<file path="config.mk">
export PLATFORM = asap7
export DESIGN_NAME = sync_fifo_ctl
export DESIGN_NICKNAME = d
export VERILOG_FILES = /design/src/rtl/sync_fifo_ctl.sv
export SDC_FILE = /design/constraint.sdc
export NUM_CORES = 1
export LEC_CHECK = 0
export ABC_AREA = 1
export ABC_CLOCK_PERIOD_IN_PS = 400
export BUFFER_PORTS_ARGS = -buffer_cell BUFx2_ASAP7_75t_R
export CORE_MARGIN = 1
export CORE_UTILIZATION = 61
export CORNER = TC
export DETAILED_ROUTE_END_ITERATION = 6
export HOLD_SLACK_MARGIN = 3.0
export PLACE_DENSITY = 0.85
export SETUP_SLACK_MARGIN = 20.0
export SYNTH_ARGS = -nofsm -noshare
export SYNTH_HDL_FRONTEND = slang
export SYNTH_SLANG_ARGS = --single-unit
</file>
<file path="constraint.sdc">
# times in ps, capacitances in fF
create_clock -name clk_i -period 400 [get_ports clk_i]
set_input_delay 20 -clock clk_i [delete_from_list [all_inputs] [get_ports clk_i]]
set_output_delay 20 -clock clk_i [all_outputs]
set_load 1 [all_outputs]
</file>
<file path="src/rtl/sync_fifo_ctl.sv">
// sync_fifo_ctl: parametrised synchronous FIFO with FWFT or registered read, threshold flags and sticky errors
module sync_fifo_ctl #(
  parameter int DATA_WIDTH = 32,
  parameter int DEPTH      = 6,
  parameter bit FWFT       = 1,
  parameter int AF_THRES   = DEPTH - 1,
  parameter int AE_THRES   = 1,
  parameter int CNT_W      = $clog2(DEPTH + 1)
) (
  input  logic                  clk_i,
  input  logic                  rst_n_i,
  input  logic                  flush_i,
  input  logic                  err_clr_i,
  input  logic                  push_i,
  input  logic [DATA_WIDTH-1:0] dat_i,
  output logic                  full_o,
  output logic                  afull_o,
  input  logic                  pop_i,
  output logic [DATA_WIDTH-1:0] dat_o,
  output logic                  rvalid_o,
  output logic                  empty_o,
  output logic                  aempty_o,
  output logic [CNT_W-1:0]      cnt_o,
  output logic                  ovf_o,
  output logic                  udf_o
);
  localparam int PTR_W = $clog2(DEPTH);
  localparam logic [PTR_W-1:0] LAST = PTR_W'(DEPTH - 1);

  if (DEPTH < 2 || AF_THRES < 1 || AF_THRES > DEPTH || AE_THRES < 0 || AE_THRES > DEPTH - 1) begin : g_param_err
    $error("sync_fifo_ctl: illegal DEPTH or threshold parameters");
  end

  logic [DATA_WIDTH-1:0] mem [DEPTH];
  logic [PTR_W-1:0]      wr_ptr, rd_ptr;
  logic [CNT_W-1:0]      cnt;
  logic                  ovf, udf, push_hs, pop_hs;

  assign full_o   = cnt == CNT_W'(DEPTH);
  assign empty_o  = cnt == '0;
  assign afull_o  = cnt >= CNT_W'(AF_THRES);
  assign aempty_o = cnt <= CNT_W'(AE_THRES);
  assign cnt_o    = cnt;
  assign ovf_o    = ovf;
  assign udf_o    = udf;
  assign push_hs  = push_i & ~full_o & ~flush_i;
  assign pop_hs   = pop_i & ~empty_o & ~flush_i;

  // storage write; contents are deliberately left unreset
  always_ff @(posedge clk_i)
    if (push_hs) mem[wr_ptr] <= dat_i;

  // occupancy, wrapping pointers and sticky error flags; flush wins over push/pop but keeps errors
  always_ff @(posedge clk_i)
    if (!rst_n_i) begin
      cnt    <= '0;
      wr_ptr <= '0;
      rd_ptr <= '0;
      ovf    <= 1'b0;
      udf    <= 1'b0;
    end else begin
      ovf <= (ovf & ~err_clr_i) | (push_i & full_o & ~flush_i);
      udf <= (udf & ~err_clr_i) | (pop_i & empty_o & ~flush_i);
      if (flush_i) begin
        cnt    <= '0;
        wr_ptr <= '0;
        rd_ptr <= '0;
      end else begin
        cnt <= cnt + CNT_W'(push_hs) - CNT_W'(pop_hs);
        if (push_hs) wr_ptr <= wr_ptr == LAST ? '0 : wr_ptr + 1'b1;
        if (pop_hs) rd_ptr <= rd_ptr == LAST ? '0 : rd_ptr + 1'b1;
      end
    end

  if (FWFT) begin : g_fwft
    assign dat_o    = empty_o ? '0 : mem[rd_ptr];
    assign rvalid_o = ~empty_o;
  end else begin : g_reg
    logic [DATA_WIDTH-1:0] dat_q;
    logic                  rvalid_q;
    // registered read: load head on a pop handshake, pulse valid for one cycle
    always_ff @(posedge clk_i)
      if (!rst_n_i) begin
        dat_q    <= '0;
        rvalid_q <= 1'b0;
      end else begin
        rvalid_q <= pop_hs;
        if (pop_hs) dat_q <= mem[rd_ptr];
      end
    assign dat_o    = dat_q;
    assign rvalid_o = rvalid_q;
  end
endmodule

</file>
==> qor.txt, run 1 <==
Max cap viols = 0
CTS sink count = 206
Synthesized instance count = 1190
DR WL M4 = 393 microns
Wl on M2 = 1104 microns
Starting Density = 61.48%
Synth warn = 1
Final Setup Violations = 0
DR DRC count = 0
Critical path class = reg -> out
Diodes inserted = 0
Final HPWL DP = 1789 microns
RSZ-0062 raised after global routing = no
Register area share after synthesis = 41.11%
Via density = 7.441
Ports = 80
CP dominant cell by count = AO21x1
Hold path start = push_i
Final core utilization = 71.51%
Die Width = 17.48 microns
Routed wire per std cell = 2.061 microns
GRT Total Usage = 12.50%
M3 wire length = 1579 microns
Cell Chain, Critical Path = INVx3 -> BUFx12f -> AO21x1 -> AO21x1 -> AND2x2 -> AOI21x1 -> BUFx2
Slowest cell on crit path = DFFHQNx2
Worst Skew = 5.754 ps
WP data arrival = 359 ps
Setup TNS = 0 ps
Seq cells post-synth = 206
Class of the worst hold path = in -> reg
Worst vdd ir = 3.604 mV
Fin. Hold Viols = 0
Final cell count without fillers = 1531
Synth cell types = 20
CP Capture Type = primary output
Final WL = 3156 microns
M3 Usage GRT = 26.77%
Leakage = 164.6 nW
Root Buffer = BUFx4
Type of origin of the critical path = flop
Syn Std Cell Area = 146.1 sq um
Clock buffer depth = 3
Max-Slew Margin vs Limit = 46.98%
Die area = 305.4 sq um
Final Power = 1.444 mW
Grt ovf = 0
Grt peak-use layer = M2
Pwr/cell area = 8494 mW/mm^2
Pre-antenna DRT Iters = 4
Status = completed
Cts bufs inserted = 25
DR iter-0 viols = 310
GR Layer Usage M4 = 2.486%
Crit path max fanout = 44
WP data required = 380 ps
Clock Latency Late Sink = 96 ps
Period utilization = 94.76%
P&R area growth vs syn = 16.32%
Die Ht = 17.48 microns
Routed Antenna Nets = 0
Avg Cell Area, Syn = 0.1228 sq um
Vias = 11392
Rows = 57
Clk slew on worst S/H paths = 16 ps
Core footprint = 237.7 sq um
Reg-to-Reg Start = cnt_o[1]$_SDFF_PP0_
Synth Net Count = 1229
TritonCTS clock tree = built
Largest net degree at the start of global routing = 66
Max Slew Vio Count = 0
Vias in the first global route = 10779
Max H-tree Level = 1
Worst-margin pin slew = 169.7 ps
Highest Clock Rate = 2638 MHz
First-pass GRT wire length = 5107 microns
Worst path max stage delay = 64 ps
Grt M2 use = 29.04%
Share of layout cells above drive strength 1 = 33.80%
Fin crit period = 379.0 ps
Total placed cells including tap cells = 1310
PortBufs = 79
Final net count = 1438
Final GP Congestion = 0.5482
## synth_stat cells
cell        n  area share, %
AO21x1    322             19
DFFHQNx1  206             41
NAND2x1   173             10
BUFx2      87            4.3
AND2x2     69            4.1
OA21x2     69            4.8
OR4x1      64            4.5
INVx1      52            1.6
NOR2x1     49            2.9
AOI21x1    37            3.0
OR3x1      33            2.0
BUFx3      13           0.78
AND3x1      4           0.24
OAI21x1     4           0.32
BUFx6f      2           0.20
INVx2       2          0.080
FAx1        1           0.14
NAND2x2     1           0.10
NAND3x1     1           0.11
XNOR2x2     1           0.11
## sequential cells by signal, indices dropped and copies added (netlist names), named ones only
register / count
wr_ptr: 3
ovf_o: 1
udf_o: 1
mem: 192
cnt_o: 3
rd_ptr: 3
## path summary, 6_finish.rpt
check / slack (ps) / cells past startpoint / end
worst max-delay path: 21 / 7 / dat_o[17]
worst min-delay path: 5 / 7 / cnt_o[0]$_SDFF_PP0_
worst max register to register: 71 / 7 / mem[1][2]$_DFFE_PP_
worst min register to register: 64 / 2 / mem[4][26]$_DFFE_PP_
## critical path, delay by kind of cell (launching register included)
family | cells | cell delay, ps
buffers and inverters | 3 | 86
AO/OA/AOI/OAI | 3 | 71
flip-flops | 1 | 64
AND/OR/NAND/NOR | 1 | 20
## cells in the final DEF (no fill, tap or decap)
| cell type | instances |
|---|---|
| AO21x1 | 322 |
| BUFx2 | 258 |
| DFFHQNx1 | 202 |
| NAND2x1 | 173 |
| AND2x2 | 69 |
| OA21x2 | 69 |
| OR4x1 | 64 |
| NOR2x1 | 49 |
| INVx1 | 48 |
| AOI21x1 | 37 |
| OR3x1 | 33 |
| BUFx3 | 23 |
| BUFx8 | 22 |
| BUFx4f | 12 |
| BUFx6f | 6 |
| INVx2 | 4 |
| OAI21x1 | 4 |
| AND3x1 | 4 |
| DFFHQNx2 | 4 |
| BUFx4 | 3 |
| INVx3 | 2 |
| BUFx10 | 2 |
| BUFx5 | 2 |
| NAND2x2 | 1 |
| XNOR2x2 | 1 |
| NAND3x1 | 1 |
| FAx1 | 1 |
| BUFx12f | 1 |
## power breakdown
| group | internal, mW | switching [mW] | total (mW) |
|---|---|---|---|
| Sequential | 0.685 | 0.0292 | 0.714 |
| Combinational | 0.127 | 0.0917 | 0.219 |
| Clock | 0.288 | 0.222 | 0.510 |
## layer usage
metal | vias to the layer above | part of all wire, %
M6 | 0 | 0
M4 | 83 | 12
M7 | - | 0
M2 | 6046 | 35
M3 | 819 | 50
M5 | 0 | 2.5
M1 | 4444 | -
## cell type report
class                   instances  area, sq um
clock buffers                  45        6.401
fillers                      1191        67.71
inverters                      54        2.479
multi-input cells             828        75.89
flip-flops and latches        206        60.13
well taps                     114        3.324
repair buffers                284        21.75
## repair_timing
action / 4_1_cts / 5_1_grt
gates cloned: 0 / 0
endpoints found under the hold margin: 205 / 3
endpoints found under the setup margin: 32 / 32
resized for setup: 6 / 10
setup buffers: 0 / 3
hold buffers: 171 / 2
## logic make-up (layout without fill, tap and decap cells)
logic type | count (synthesis) | after routing | share of synthesized area (%)
AO/OA/AOI/OAI | 432 | 432 | 27.37
AND/OR/NAND/NOR | 394 | 394 | 24.32
buffers and inverters | 156 | 383 | 6.955
XOR/XNOR | 1 | 1 | 0.1098
flip-flops | 206 | 206 | 41.11
adder cells (fa/ha/maj) | 1 | 1 | 0.1397
## through the flow
step / hold WS [ps] / worst slack [ps] / cell area, sq um
after floorplan: 27.02 / 72.80 / 146.1
after global placement: 46.84 / 73.66 / 150.5
after detailed placement: 47.23 / 66.66 / 150.5
after CTS: 3.727 / 20.04 / 169.4
after global routing: 2.945 / 11.21 / 170.0
final: 5.486 / 20.97 / 170.0
Note: power is estimated with default switching activity, not from simulation.
==> inputs of run 2 (changes only) <==
Settings changed: RECOVER_POWER from default to 50.
==> run 2 against run 1 <==
Effect of this change: core utilization decreased by 0.086 points; die area unchanged; global-route usage did not move; setup slack worse by 0.053 ps; clock power about the same; register-to-register slack worse by 30 ps; sequential power barely moved; via count fell by 0.46%.
==> qor.txt, run 2 (synthesized netlist as in run 1, its figures left out) <==
Root Buffer = BUFx4
Clock buffer depth = 3
Fin crit period = 379.1 ps
Rows = 57
Leading cell types in the layout, fill and taps excluded = 322 x AO21x1, 267 x BUFx2, 203 x DFFHQNx1, 174 x NAND2x1
Via density = 7.407
DR DRC count = 0
Setup TNS = 0 ps
WP data required = 380 ps
Worst Slack Setup Final = 20.91 ps
Type of origin of the critical path = flop
Worst-margin pin slew = 206.8 ps
Pre-antenna DRT Iters = 4
Worst Skew = 5.272 ps
Clk slew on worst S/H paths = 16 ps
Highest routed metal layer = M5
CP Capture Type = primary output
PortBufs = 79
WP data arrival = 359 ps
TritonCTS clock tree = built
Critical path class = reg -> out
Vias in the first global route = 10779
Cts bufs inserted = 25
Clock Latency Late Sink = 96 ps
Final net count = 1438
Share of layout cells above drive strength 1 = 33.66%
Die Width = 17.48 microns
GRT Total Usage = 12.50%
Largest net degree at the start of global routing = 66
Final GP Congestion = 0.5482
Max cap viols = 0
Routed wire per std cell = 2.060 microns
Starting Density = 61.48%
Number of flip-flops in the largest register = 192
Pwr/cell area = 8507 mW/mm^2
Die area = 305.4 sq um
Setup crit end = dat_o[17]
Final core utilization = 71.43%
Final WL = 3154 microns
P&R area growth vs syn = 16.18%
Max-Slew Margin vs Limit = 35.37%
Commonest non-fill, non-tap cell in the layout = AO21x1
Final Power = 1.444 mW
Routed Antenna Nets = 0
Max H-tree Level = 1
Highest Clock Rate = 2638 MHz
Final HPWL DP = 1789 microns
Crit path max fanout = 44
Multi-input combinational cell area = 75.83 sq um
Vias = 11340
CTS sink count = 206
M3 wire length = 1581 microns
Grt ovf = 0
Worst path max stage delay = 64 ps
Period utilization = 94.77%
Layout filler cell count = 1197
Fin. Hold Viols = 0
Top reg by flops = mem
First-pass GRT wire length = 5107 microns
Cell Chain, Critical Path = INVx3 -> BUFx12f -> AO21x1 -> AO21x1 -> AND2x2 -> AOI21x1 -> BUFx2
RSZ-0062 raised after global routing = no
Class of the worst hold path = in -> reg
Diodes inserted = 0
DR WL M4 = 386 microns
Leakage = 164.0 nW
Hold path start = push_i
Final Setup Violations = 0
R2R Setup Slk = 41 ps
R2R cell count = 6
Max Slew Vio Count = 0
Pre-CTS setup slack = 66.66 ps
CP dominant cell by count = AO21x1
Slowest cell on crit path = DFFHQNx2
Worst vdd ir = 3.594 mV
Core footprint = 237.7 sq um
Status = completed
Ports = 80
Die Ht = 17.48 microns
DR iter-0 viols = 308
Worst r2r dst = mem[0][4]$_DFFE_PP_
Sequential cell area = 60.11 sq um
Reg-to-Reg Start = cnt_o[1]$_SDFF_PP0_
Wl on M2 = 1109 microns
-- run 2: worst min-delay path by stage --
| stage | depth (start not counted) | slack, ps | end |
|---|---|---|---|
| floorplan | 1 | 27 | ovf_o$_SDFF_PN0_ |
| global placement | 2 | 47 | udf_o$_SDFF_PN0_ |
| detailed placement | 2 | 47 | ovf_o$_SDFF_PN0_ |
| CTS | 5 | 4 | mem[1][30]$_DFFE_PP_ |
| global route | 7 | 1 | cnt_o[0]$_SDFF_PP0_ |
| finish | 7 | 2 | cnt_o[0]$_SDFF_PP0_ |
-- run 2: per-layer routing --
| metal | track usage (%) | up-vias |
|---|---|---|
| M4 | 2.486 | 85 |
| M6 | 0 | 0 |
| M7 | 0 | - |
| M3 | 26.77 | 802 |
| M5 | 2.146 | 0 |
| M2 | 29.04 | 6009 |
| M1 | - | 4444 |
-- run 2: worst max-delay path, delay by kind of cell (launching register included) --
kind,cells,cell delay (ps)
buffers and inverters,3,85
AOI/OAI and AO/OA,3,71
and+or+nand+nor,1,20
DFF,1,64
-- run 2: report_power, final --
| group | total, mW | switching [mW] | internal, mW |
|---|---|---|---|
| registers | 0.714 | 0.0291 | 0.685 |
| logic | 0.219 | 0.0916 | 0.127 |
| clock network | 0.511 | 0.223 | 0.288 |
-- run 2: timing repair --
item / in CTS / in global routing
hold buffers: 171 / 2
pin swaps: 0 / 0
endpoints found under the setup margin: 32 / 32
setup buffers: 0 / 3
resized for setup: 6 / 10
endpoints found under the hold margin: 205 / 3
-- run 2: final cells by class --
type	count	share of cell area, %
clock buffer	45	3.770
timing repair buffer	284	12.74
multi-input combinational	828	44.67
inverter	54	1.460
tap	114	1.958
sequential	206	35.41
-- run 2: metrics by stage --
stage,hold WS [ps],area [sq um],instances
2_1_floorplan,27.02,146.1,1190
3_3_place_gp,46.84,150.5,1310
3_5_place_dp,47.23,150.5,1310
4_1_cts,3.727,169.4,1526
5_1_grt,1.167,169.8,1531
6_report,2.347,169.8,1531
